===== config.mk =====
export PLATFORM = asap7
export DESIGN_NAME = mvu_job_dispatcher
export DESIGN_NICKNAME = d
export VERILOG_FILES = /design/src/rtl/dispatcher_pkg.sv /design/src/rtl/job_fifo.sv /design/src/rtl/mvu_job_dispatcher.sv
export SDC_FILE = /design/constraint.sdc
export NUM_CORES = 1
export LEC_CHECK = 0
export BUFFER_PORTS_ARGS = -buffer_cell BUFx2_ASAP7_75t_R
export CAP_MARGIN = 20
export CORE_AREA = 1 1 22.1 22.3
export CORNER = BC
export CTS_CLUSTER_SIZE = 30
export DETAILED_ROUTE_END_ITERATION = 12
export DIE_AREA = 0 0 23.1 23.3
export GPL_TIMING_DRIVEN = 1
export MAX_ROUTING_LAYER = M5
export PLACE_DENSITY = 0.9
export SYNTH_ARGS = -nofsm -noshare
export SYNTH_HDL_FRONTEND = slang
export SYNTH_SLANG_ARGS = --single-unit

===== constraint.sdc =====
# times in ps, capacitances in fF
create_clock -name clk -period 240 [get_ports clk]
set_input_delay 12 -clock clk [delete_from_list [all_inputs] [get_ports clk]]
set_output_delay 12 -clock clk [all_outputs]
set_load 0.5 [all_outputs]

===== src/rtl/dispatcher_pkg.sv =====
// Shared types and defaults for the MVU job dispatcher.
// The barvinn top uses the same NMVU/CFG_W defaults.
package dispatcher_pkg;

    localparam int NMVU_DEFAULT       = 8;
    localparam int CFG_W_DEFAULT      = 64;
    localparam int FIFO_DEPTH_DEFAULT = 4;
    localparam int MVU_ID_W_DEFAULT   = $clog2(NMVU_DEFAULT);

    typedef struct packed {
        logic [MVU_ID_W_DEFAULT-1:0] mvu_id;
        logic [CFG_W_DEFAULT-1:0]    cfg;
    } job_t;

    typedef enum logic {
        IDLE  = 1'b0,
        START = 1'b1
    } dispatch_state_e;

endpackage


===== src/rtl/job_fifo.sv =====
// Single-clock show-ahead FIFO holding queued MVU jobs.
// The head entry is visible on dout whenever the FIFO is non-empty.
module job_fifo #(
    parameter int WIDTH = 67,
    parameter int DEPTH = 4
) (
    input  logic                       clk,
    input  logic                       rst,
    input  logic                       push,
    input  logic [WIDTH-1:0]           din,
    input  logic                       pop,
    output logic [WIDTH-1:0]           dout,
    output logic                       full,
    output logic                       empty,
    output logic [$clog2(DEPTH):0]     count
);

    localparam int AW = $clog2(DEPTH);
    localparam int CW = AW + 1;

    logic [WIDTH-1:0] mem [DEPTH];
    logic [AW-1:0]    wr_ptr;
    logic [AW-1:0]    rd_ptr;
    logic             do_push;
    logic             do_pop;

    assign full    = (count == CW'(DEPTH));
    assign empty   = (count == '0);
    assign do_push = push && !full;
    assign do_pop  = pop && !empty;
    assign dout    = mem[rd_ptr];

    // Storage is data only; it needs no reset since count gates its use.
    always_ff @(posedge clk) begin
        if (do_push) begin
            mem[wr_ptr] <= din;
        end
    end

    // Pointers wrap naturally because DEPTH is a power of two.
    always_ff @(posedge clk or posedge rst) begin
        if (rst) begin
            wr_ptr <= '0;
            rd_ptr <= '0;
            count  <= '0;
        end else begin
            if (do_push) begin
                wr_ptr <= wr_ptr + AW'(1);
            end
            if (do_pop) begin
                rd_ptr <= rd_ptr + AW'(1);
            end
            case ({do_push, do_pop})
                2'b10:   count <= count + CW'(1);
                2'b01:   count <= count - CW'(1);
                default: count <= count;
            endcase
        end
    end

endmodule


===== src/rtl/mvu_job_dispatcher.sv =====
// Buffers MVU job descriptors from pito and issues them strictly in order,
// tracking per-MVU busy state and raising sticky completion interrupts.
module mvu_job_dispatcher
    import dispatcher_pkg::*;
#(
    parameter int NMVU       = NMVU_DEFAULT,
    parameter int CFG_W      = CFG_W_DEFAULT,
    parameter int FIFO_DEPTH = FIFO_DEPTH_DEFAULT
) (
    input  logic                          clk,
    input  logic                          rst,
    input  logic                          cmd_valid,
    output logic                          cmd_ready,
    input  logic [$clog2(NMVU)-1:0]       cmd_mvu_id,
    input  logic [CFG_W-1:0]              cmd_cfg,
    output logic [NMVU-1:0]               mvu_start,
    output logic [CFG_W-1:0]              mvu_cfg,
    input  logic [NMVU-1:0]               mvu_done,
    output logic [NMVU-1:0]               mvu_busy,
    output logic [NMVU-1:0]               irq,
    input  logic [NMVU-1:0]               irq_ack,
    output logic                          err_spurious_done,
    output logic [$clog2(FIFO_DEPTH):0]   fifo_count
);

    localparam int ID_W  = $clog2(NMVU);
    localparam int JOB_W = ID_W + CFG_W;

    dispatch_state_e   state;
    logic              fifo_full;
    logic              fifo_empty;
    logic              fifo_push;
    logic              fifo_pop;
    logic [JOB_W-1:0]  head;
    logic [ID_W-1:0]   head_id;
    logic [CFG_W-1:0]  head_cfg;
    logic [NMVU-1:0]   busy_set;
    logic [NMVU-1:0]   done_valid;
    logic [NMVU-1:0]   done_spurious;

    function automatic logic [NMVU-1:0] onehot(input logic [ID_W-1:0] id);
        logic [NMVU-1:0] v;
        v     = '0;
        v[id] = 1'b1;
        return v;
    endfunction

    assign cmd_ready = !fifo_full;
    assign fifo_push = cmd_valid && cmd_ready;
    assign fifo_pop  = (state == START);
    assign head_id   = head[JOB_W-1 -: ID_W];
    assign head_cfg  = head[CFG_W-1:0];

    job_fifo #(
        .WIDTH (JOB_W),
        .DEPTH (FIFO_DEPTH)
    ) u_job_fifo (
        .clk   (clk),
        .rst   (rst),
        .push  (fifo_push),
        .din   ({cmd_mvu_id, cmd_cfg}),
        .pop   (fifo_pop),
        .dout  (head),
        .full  (fifo_full),
        .empty (fifo_empty),
        .count (fifo_count)
    );

    // Issue stage: IDLE looks only at the registered busy vector, so a
    // done at edge Ek allows a re-dispatch to start at Ek+1 at the earliest.
    always_ff @(posedge clk or posedge rst) begin
        if (rst) begin
            state     <= IDLE;
            mvu_start <= '0;
            mvu_cfg   <= '0;
        end else begin
            case (state)
                IDLE: begin
                    if (!fifo_empty && !mvu_busy[head_id]) begin
                        mvu_start <= onehot(head_id);
                        mvu_cfg   <= head_cfg;
                        state     <= START;
                    end else begin
                        mvu_start <= '0;
                    end
                end
                START: begin
                    mvu_start <= '0;
                    state     <= IDLE;
                end
                default: begin
                    mvu_start <= '0;
                    state     <= IDLE;
                end
            endcase
        end
    end

    // The START cycle still shows the issued one-hot on mvu_start; reuse it
    // as the busy-set mask for the job being popped.
    assign busy_set      = (state == START) ? mvu_start : '0;
    assign done_valid    = mvu_done & mvu_busy;
    assign done_spurious = mvu_done & ~mvu_busy;

    // Completion stage: a done and an ack on the same MVU leave irq set.
    always_ff @(posedge clk or posedge rst) begin
        if (rst) begin
            mvu_busy          <= '0;
            irq               <= '0;
            err_spurious_done <= 1'b0;
        end else begin
            mvu_busy          <= (mvu_busy & ~done_valid) | busy_set;
            irq               <= (irq & ~irq_ack) | done_valid;
            err_spurious_done <= err_spurious_done | (|done_spurious);
        end
    end

endmodule


==> results_dict.tcl, run 1 <==
set metrics [dict create \
    cpPeakStageDelay_ps 48 \
    grt_pass1_wl_um 8860 \
    worstSetupPathType "flip-flop to flip-flop" \
    grt_use_total 0.163 \
    cts_tree "built" \
    clkSlewWorstSetupHoldPaths_ps 12 \
    yosysWarnings 1 \
    crit_path_max_fanout 32 \
    whs_path_depth 6 \
    regToRegStartpoint "u_job_fifo.rd_ptr[0]" \
    drt_iter0_markers 366 \
    setup_slack_ps -33.4 \
    top_layer_used "M5" \
    crit_family "compound AO/OA/AOI/OAI gates" \
    r2r_slack_ps -33 \
    reg2reg_to "mvu_cfg[54]" \
    worstHoldPathType "primary input to flip-flop" \
    cap_violations 0 \
    pwr-share-seq 0.339 \
    die_x_um 23.1 \
    dieArea_um2 538 \
    portBuffers 178 \
    start_util 0.534 \
    gp_congestion 0.632 \
    first_global_vias 18000 \
    async_reset_ff_frac 0.266 \
    whs_endpoint "u_job_fifo.mem[3][50]" \
    fin_total_pwr_mw 15.6 \
    setup_viol 73 \
    grt_max_degree 129 \
    rows 78 \
    fmax_ghz 3.66 \
    pwr-share-comb 0.535 \
    ys.flop_type "DFFHQNx1" \
    p_clk_frac 0.126 \
    numCtsBuffers 42 \
    synth_area_per_cell_um2 0.136 \
    design.portCount 179 \
    hold_viol 0 \
    cts_root_buf "BUFx4" \
    rr_worst_depth 9 \
    cts.path.max_buffers 3 \
    wl_um 5770 \
    power_density_nw_per_um2 50900 \
    internal-power_mw 10.3 \
    viasPerCell 6.82 \
    drtPass1Iterations 4 \
    htreeDepth 2 \
    drive_above_1_share 0.467 \
    wl_m2_um 1960 \
    finalCritPeriodShare 1.14 \
    status "complete, but fails checks" \
    core_um2 444 \
    final_nets 2603 \
    dr_wl_m4_um 646 \
    vias 18400 \
    ant_nets 0 \
    tightest_slew_ps 158 \
    power.net_switching_mw 5.31 \
    slew_headroom 0.505 \
    clkSinkCount 365 \
    rsz0062_at_grt "true" \
    wl_m3_um 2970 \
    cp-start-kind "flip-flop" \
    clk_latency_ps 77 \
    slew_violations 0 \
    syn2layout_area_growth_pct 29.7 \
    synthCells 1742 \
    p_leak_nw 182 \
    ys_ff_latch 365 \
    fin_crit_ps 273 \
    whs_ps 4.78 \
    critPathArrivalTime_ps 332 \
    peakVddDrop_uv 16600 \
    dp_hpwl_um 3200 \
    wl_per_cell_um 2.13 \
    path_cells "BUFx3 > NAND2x1 > OA211x2 > OR5x1 > OA31x2 > OA22x2 > BUFx10 > AND3x2 > AOI21x1" \
    antenna_cells 0 \
    cpMaxStageDelayCell "DFFASRHQNx1" \
    finalClockSkew_ps 6.55 \
    drc 0 \
    violations "setup timing" \
    worstSetupEndpointType "flip-flop" \
    cp.required_ps 299 \
    grt.overflow.total 0 \
    final_core_util 0.693 \
    min_from "cmd_cfg[50]" \
    ys_types 34 \
    synth_area_um2 237 \
    ys_seq_area_frac 0.485 \
    startpoint "u_job_fifo.rd_ptr[0]" \
    die_h_um 23.3 \
    critPathBufInv 2 \
    sw_frac_of_total 0.340 \
]
[worst register-to-register path, stage by stage (launching register included)]
cell and delay, ps:
DFFASRHQNx1 48, BUFx3 22, NAND2x1 7, OA211x2 31, OR5x1 32, OA31x2 20
OA22x2 29, BUFx10 28, AND3x2 32, AOI21x1 9
[state kept, by name (all words and copies together), names as in the netlist]
name	count
mvu_busy	8
irq	8
mvu_cfg	64
u_job_fifo.count	3
u_job_fifo.rd_ptr	2
u_job_fifo.wr_ptr	2
err_spurious_done	1
mvu_start	8
u_job_fifo.mem	268
fifo_pop	1
[how the worst max path moves through the flow]
stage / to / slack (ps) / depth (start not counted)
6_report: mvu_cfg[54] / -33 / 9
5_1_grt: mvu_cfg[26] / -49 / 9
4_1_cts: mvu_cfg[30] / -22 / 10
3_5_place_dp: mvu_cfg[30] / -17 / 10
3_3_place_gp: mvu_cfg[35] / -14 / 10
2_1_floorplan: mvu_cfg[39] / -11 / 11
[layout make-up]
class                      instances  area (µm²)
timing repair inverter             1      0.0875
tie                               97        4.24
timing repair buffer             760        61.0
tap                              156        4.55
fill                            1883         136
sequential                       365         115
multi-input combinational       1139         106
inverter                         111        4.99
clock buffer                      76        11.1
clock inverter                     1      0.0729
[metrics by stage]
stage                     setup TNS, ps  cells  cell area, µm²  setup slack [ps]
after floorplan                    -638   1838             241             -11.1
after global placement             -727   2123             257             -14.1
after detailed placement           -916   2123             257             -17.5
after CTS                         -1159   2645             301             -21.5
after global routing              -2520   2706             307             -49.0
final                             -2069   2706             307             -33.4
[metal layers]
| layer | track usage | up-vias |
|---|---|---|
| M7 | - | - |
| M6 | - | 0 |
| M5 | 0.0316 | 0 |
| M4 | 0.0285 | 181 |
| M3 | 0.272 | 1277 |
| M2 | 0.274 | 9836 |
| M1 | - | 7155 |
[repair_timing]
item                                   CTS  global route
hold buffers                           442            38
cloned                                   1             7
setup endpoints to repair               73            83
pin swaps                                0             7
endpoints found under the hold margin  320            28
setup buffers                            2            16
resized for setup                       14            20
[synth_stat cells (2+ instances only)]
cell,count,area share
NAND2x1,9,0.0033
AND3x1,17,0.0063
AND4x1,2,0.00086
AO21x1,399,0.15
AND2x2,132,0.049
BUFx4f,6,0.0030
OR3x1,4,0.0015
NOR2x1,276,0.10
DFFHQNx1,268,0.33
XNOR2x2,7,0.0047
BUFx2,103,0.032
OA211x2,7,0.0034
INVx1,110,0.020
BUFx12f,8,0.0089
AO22x1,9,0.0050
BUFx6f,9,0.0055
AOI21x1,64,0.032
AND3x2,59,0.025
OAI22x1,8,0.0049
DFFASRHQNx1,97,0.16
OA21x2,67,0.029
OR5x1,2,0.00098
OR2x2,68,0.025
[power by group through the flow]
stage | combinational, mW | clock, mW | sequential, mW
after CTS | 7.93 | 1.96 | 5.28
after global placement | 7.27 | 0 | 5.32
final | 8.36 | 1.97 | 5.31
after floorplan | 6.50 | 0 | 5.23
after detailed placement | 7.38 | 0 | 5.34
after global routing | 8.70 | 2.04 | 5.36
[cells by family (layout without fill, tap and decap cells)]
logic type	after synthesis	count (layout)	share of synthesized area
other cells	1	97	0.000185
simple gates	572	573	0.216
compound gates	559	559	0.224
buf+inv	238	949	0.0700
flops	365	365	0.485
xor+xnor	7	7	0.00474
[cells in the final DEF (no fill, tap or decap), types with 8 or more instances in the layout]
cell         synthesis  routed
AND2x2             132     130
AND3x1              17      15
AND3x2              59      57
AO21x1             399     398
AO22x1               9       9
AOI21x1             64      64
BUFx2              103     676
BUFx3                1      59
BUFx4f               6       8
BUFx6f               9      29
BUFx8                0      42
DFFASRHQNx1         97      97
DFFHQNx1           268     268
INVx1              110     107
NAND2x1              9       9
NOR2x1             276     275
OA21x2              67      67
OAI22x1              8       8
OR2x2               68      68
TIEHIx1              1      97
Power figures use the tool's default switching activity.
==> run 2, diff against run 1 <==
--- a/config.mk
+++ b/config.mk
@@ -14,7 +14,7 @@
 export DIE_AREA = 0 0 23.1 23.3
 export GPL_TIMING_DRIVEN = 1
 export MAX_ROUTING_LAYER = M5
-export PLACE_DENSITY = 0.9
+export PLACE_DENSITY = 0.78
 export SYNTH_ARGS = -nofsm -noshare
 export SYNTH_HDL_FRONTEND = slang
 export SYNTH_SLANG_ARGS = --single-unit
==> run 2 against run 1 <==
  * The flow still finishes with violations (setup timing)
  * First-iteration DRC count shrank 18%
  * Non-clock buffer count fell by 41
  * Via count fell by 3.7%
  * Fmax grew 1.6%
  * Final cell count shrank 1.6%
  * Sequential cell count unchanged
  * Clock-buffer cell count is 1 higher
  * Core utilization shrank 1.3 points
  * Largest power group unchanged
  * Highest routed layer unchanged
==> results_dict.tcl, run 2 (same netlist as run 1, synthesis figures left out) <==
set metrics [dict create \
    whs_path_depth 7 \
    wl_m3_um 2640 \
    path_depth 9 \
    first_global_vias 17100 \
    crit_path_max_fanout 22 \
    dr_wl_m4_um 468 \
    ant_nets 0 \
    regToRegStartpoint "u_job_fifo.rd_ptr[0]" \
    die_x_um 23.1 \
    whs_ps 4.63 \
    fmax_ghz 3.72 \
    grt_max_degree 129 \
    finalCritPeriodShare 1.12 \
    tightest_slew_ps 121 \
    critPathBufInv 2 \
    worstSetupPathType "flip-flop to flip-flop" \
    wl_m2_um 1980 \
    min_from "mvu_done[0]" \
    critPathArrivalTime_ps 326 \
    wl_um 5260 \
    numCtsBuffers 42 \
    dp_hpwl_um 3180 \
    finalClockSkew_ps 5.36 \
    final_nets 2560 \
    top_layer_used "M5" \
    core_um2 444 \
    clkSinkCount 365 \
    status "complete, but fails checks" \
    final_common_cell "BUFx2" \
    die_h_um 23.3 \
    cts_tree "built" \
    cap_violations 0 \
    cpPeakStageDelay_ps 46 \
    cp.required_ps 297 \
    worstHoldPathType "primary input to flip-flop" \
    rows 78 \
    htreeDepth 2 \
    hold_viol 0 \
    clk_latency_ps 75 \
    dp_slack_ps -23.3 \
    slew_violations 0 \
    grt.overflow.total 0 \
    peakVddDrop_uv 16800 \
    rr_worst_depth 9 \
    power_density_nw_per_um2 49400 \
    viasPerCell 6.67 \
    p_leak_nw 176 \
    placed_cells 2116 \
    cpMaxStageDelayCell "DFFASRHQNx1" \
    drive_above_1_share 0.457 \
    cts.path.max_buffers 3 \
    most-common-layout-cells "661 x BUFx2, 399 x AO21x1, 276 x NOR2x1, 268 x DFFHQNx1, 130 x AND2x2" \
    rsz0062_at_grt "true" \
    path_cells "BUFx6f > NAND2x1 > OA211x2 > OR2x2 > OR4x1 > OA211x2 > BUFx6f > AND3x2 > AOI21x1" \
    start_util 0.534 \
    syn2layout_area_growth_pct 27.1 \
    dieArea_um2 538 \
    reg_top3 "u_job_fifo.mem: 268 flops, mvu_cfg: 64 flops" \
    grt_pass1_wl_um 8330 \
    setup_slack_ps -29.1 \
    violations "setup timing" \
    largest_reg_flops 268 \
    design.portCount 179 \
    slew_headroom 0.622 \
    setup_viol 73 \
    portBuffers 178 \
    cp-start-kind "flip-flop" \
    cts_root_buf "BUFx4" \
    startpoint "u_job_fifo.rd_ptr[0]" \
    drc 0 \
    antenna_cells 0 \
    wl_per_cell_um 1.97 \
    drt_iter0_markers 299 \
    grt_use_total 0.153 \
    drtPass1Iterations 4 \
    crit_family "compound AO/OA/AOI/OAI gates" \
    vias 17800 \
    setup_tns_ps -1743 \
    instances_no_fill 2664 \
    worstSetupEndpointType "flip-flop" \
    clkSlewWorstSetupHoldPaths_ps 13 \
    gp_congestion 0.612 \
    largest-register "u_job_fifo.mem" \
    fin_crit_ps 269 \
]
## run 2: changes by cell type in the layout (fill, tap and decap cells not counted), moves of 3 or more
cell     change
BUFx12       -3
BUFx12f      -5
BUFx2       -15
BUFx3       -12
BUFx6f       -3
## run 2: metal layers
metal  GRT usage  up-vias
M1             -     7069
M2         0.266     9547
M3         0.251      979
M4        0.0229      170
M5        0.0294        0
M6             -        0
M7             -        -
## run 2: repair_timing
item	CTS	global route
gates cloned	1	0
resized for setup	13	1
hold endpoints to repair	387	27
hold buffers	441	22
pin swaps	2	2
setup buffers	4	2
setup endpoints to repair	73	94
## run 2: final cells by class
cell class / count / area [µm²]
clock buffers: 77 / 10.6
well taps: 156 / 4.55
flip-flops and latches: 365 / 115
multi-input cells: 1138 / 106
fillers: 2208 / 142
inverters: 111 / 4.96
repair buffers: 719 / 56.1
tie cells: 97 / 4.24
clock inverters: 1 / 0.0729
## run 2: worst paths after layout
path	to	slack, ps
max in group asynchronous	mvu_busy[4]	183
min reg2reg	mvu_cfg[24]	39
max	mvu_cfg[34]	-29
min	mvu_busy[0]	5
min in group asynchronous	mvu_cfg[6]	14
max reg2reg	mvu_cfg[34]	-29
## run 2: through the flow
| step | power [mW] | area, µm² | utilization |
|---|---|---|---|
| 3_3_place_gp | 12.5 | 256 | 0.576 |
| 3_5_place_dp | 12.6 | 256 | 0.576 |
| 2_1_floorplan | 11.7 | 241 | - |
| 4_1_cts | 14.8 | 299 | 0.675 |
| 5_1_grt | 15.4 | 301 | 0.679 |
| 6_report | 14.9 | 301 | 0.679 |
## run 2: power by group
group	switching (mW)	leakage, nW	internal [mW]
clock network	0.808	8.71	1.06
logic	3.36	115	4.38
registers	0.872	53.0	4.41
total	5.04	176	9.85
## run 2: worst reg2reg max path, stage delays in order (launching register included)
cell         delay (ps)
DFFASRHQNx1          46
BUFx6f               20
NAND2x1               8
OA211x2              30
OR2x2                21
OR4x1                26
OA211x2              39
BUFx6f               28
AND3x2               26
AOI21x1               9
==> run 3, diff against run 2 <==
==> config.mk (replaced) <==
export PLATFORM = asap7
export DESIGN_NAME = mvu_job_dispatcher
export DESIGN_NICKNAME = d
export VERILOG_FILES = /design/src/rtl/dispatcher_pkg.sv /design/src/rtl/job_fifo.sv /design/src/rtl/mvu_job_dispatcher.sv
export SDC_FILE = /design/constraint.sdc
export NUM_CORES = 1
export LEC_CHECK = 0
export CORE_AREA = 1 1 21.5 21.7
export CORNER = BC
export CTS_CLUSTER_SIZE = 30
export DETAILED_ROUTE_END_ITERATION = 12
export DIE_AREA = 0 0 22.5 22.7
export DONT_BUFFER_PORTS = 1
export GPL_TIMING_DRIVEN = 1
export MAX_ROUTING_LAYER = M5
export PLACE_DENSITY = 0.77
export SYNTH_ARGS = -nofsm -noshare
export SYNTH_HDL_FRONTEND = slang
export SYNTH_SLANG_ARGS = --single-unit
==> run 3 against run 2 <==
  * The flow still finishes with violations (setup timing)
  * Global-route usage down 0.19 points
  * Combinational power fell by 3.7%
  * Routed wire length down 0.63%
  * Die area down 5.1%
  * Clock skew shrank 0.71 ps
  * Critical endpoint is now mvu_cfg[33]
  * Largest cell class unchanged
  * Largest power group unchanged
==> results_dict.tcl, run 3 (same netlist as run 1, synthesis figures left out) <==
set metrics [dict create \
    pwr-share-comb 0.515 \
    cp.required_ps 298 \
    slew_headroom 0.429 \
    power_density_nw_per_um2 49400 \
    clkSlewWorstSetupHoldPaths_ps 12 \
    finalClockSkew_ps 4.65 \
    grt.overflow.total 0 \
    most-common-layout-cells "571 x BUFx2, 399 x AO21x1, 276 x NOR2x1, 268 x DFFHQNx1, 130 x AND2x2" \
    dp_slack_ps -24.1 \
    setup_viol 73 \
    htreeDepth 2 \
    dp_hpwl_um 2980 \
    cts_tree "built" \
    crit_path_max_fanout 71 \
    wl_per_cell_um 2.04 \
    portBuffers 0 \
    worstHoldPathType "primary input to flip-flop" \
    wl_um 5230 \
    die_h_um 22.7 \
    setup_slack_ps -39.5 \
    finalCritPeriodShare 1.16 \
    top_layer_used "M5" \
    die_x_um 22.5 \
    cts_root_buf "BUFx4" \
    numCtsBuffers 41 \
    wl_m3_um 2610 \
    setup_tns_ps -1888 \
    worstSetupEndpointType "flip-flop" \
    drt_iter0_markers 326 \
    drive_above_1_share 0.433 \
    viasPerCell 6.79 \
    syn2layout_area_growth_pct 23.4 \
    cts.path.max_buffers 3 \
    p_clk_frac 0.120 \
    status "complete, but fails checks" \
    r2r_slack_ps -39 \
    cp-start-kind "flip-flop" \
    min_from "cmd_cfg[2]" \
    drtPass1Iterations 4 \
    dieArea_um2 511 \
    design.portCount 179 \
    grt_use_total 0.151 \
    antenna_cells 0 \
    violations "setup timing" \
    slew_violations 0 \
    largest-register "u_job_fifo.mem" \
    drc 0 \
    rsz0062_at_grt "true" \
    fin_crit_ps 279 \
    core_um2 420 \
    start_util 0.564 \
    regToRegStartpoint "u_job_fifo.rd_ptr[0]" \
    cap_violations 0 \
    crit_end "mvu_cfg[33]" \
    wl_m2_um 1880 \
    final_common_cell "BUFx2" \
    rr_worst_depth 8 \
    p_leak_nw 170 \
    fmax_ghz 3.58 \
    gp_congestion 0.657 \
    worstSetupPathType "flip-flop to flip-flop" \
    rows 76 \
    first_global_vias 16100 \
    clk_latency_ps 75 \
    hold_viol 0 \
    sw_frac_of_total 0.343 \
    final_nets 2460 \
    reg2reg_to "mvu_cfg[33]" \
    peakVddDrop_uv 14500 \
    startpoint "u_job_fifo.rd_ptr[0]" \
    clkSinkCount 365 \
    critPathArrivalTime_ps 337 \
    tightest_slew_ps 183 \
    pwr-share-seq 0.365 \
    largest_reg_flops 268 \
    internal-power_mw 9.49 \
    reg_top3 "u_job_fifo.mem: 268 flops, mvu_cfg: 64 flops" \
    grt_max_degree 129 \
    nFillCells 1877 \
    power.net_switching_mw 4.97 \
    vias 17400 \
    grt_pass1_wl_um 7820 \
    dr_wl_m4_um 535 \
    ant_nets 0 \
]
run 3: repair_timing:
action                                  CTS  global route
gates cloned                              0             0
endpoints found under the hold margin   387            85
hold buffers                            401           150
pin swaps                                 1             0
endpoints found under the setup margin   73            73
resized for setup                         0             6
setup buffers                             0             4
run 3: how the worst min path moves through the flow:
stage | end | cells after the start
detailed placement | irq[0] | 1
floorplan | irq[0] | 1
global route | u_job_fifo.mem[0][2] | 6
finish | u_job_fifo.mem[0][2] | 6
global placement | irq[0] | 1
CTS | u_job_fifo.mem[0][59] | 1
run 3: critical path, cell delays in order (launching register included):
cell	delay, ps
DFFASRHQNx1	45
BUFx6f	22
BUFx3	38
AND2x2	40
AO21x1	17
OR2x2	18
OA21x2	14
AND3x2	15
AOI21x1	9
run 3: final cells by class:
cell class / count / area, µm² / share of cell area
clock buffer: 69 / 9.29 / 0.0318
clock inverter: 6 / 0.321 / 0.00110
tie: 97 / 4.24 / 0.0145
tap: 152 / 4.43 / 0.0152
inverter: 111 / 4.94 / 0.0169
multi-input combinational: 1138 / 106 / 0.362
timing repair buffer: 620 / 48.5 / 0.166
sequential: 365 / 115 / 0.393
run 3: power by group through the flow:
| stage | clock network (mW) | registers, mW | logic (mW) |
|---|---|---|---|
| final | 1.73 | 5.28 | 7.45 |
| after global routing | 1.81 | 5.34 | 7.79 |
| after CTS | 1.74 | 5.27 | 7.19 |
| after detailed placement | 0 | 5.33 | 6.87 |
| after global placement | 0 | 5.31 | 6.79 |
| after floorplan | 0 | 5.23 | 6.50 |
run 3: layer usage:
metal | GRT usage | vias up
M7 | - | -
M6 | - | 0
M5 | 0.0292 | 0
M4 | 0.0311 | 213
M3 | 0.244 | 1066
M2 | 0.261 | 9212
M1 | - | 6867
run 3: stage by stage:
stage	instances	hold slack (ps)	power (mW)	util	cell area (µm²)
after floorplan	1838	6.11	11.7	-	241
after global placement	1928	6.26	12.1	0.576	242
after detailed placement	1928	6.33	12.2	0.576	242
after CTS	2404	-64.2	14.2	0.669	281
after global routing	2558	0.480	14.9	0.697	293
final	2558	5.12	14.5	0.697	293
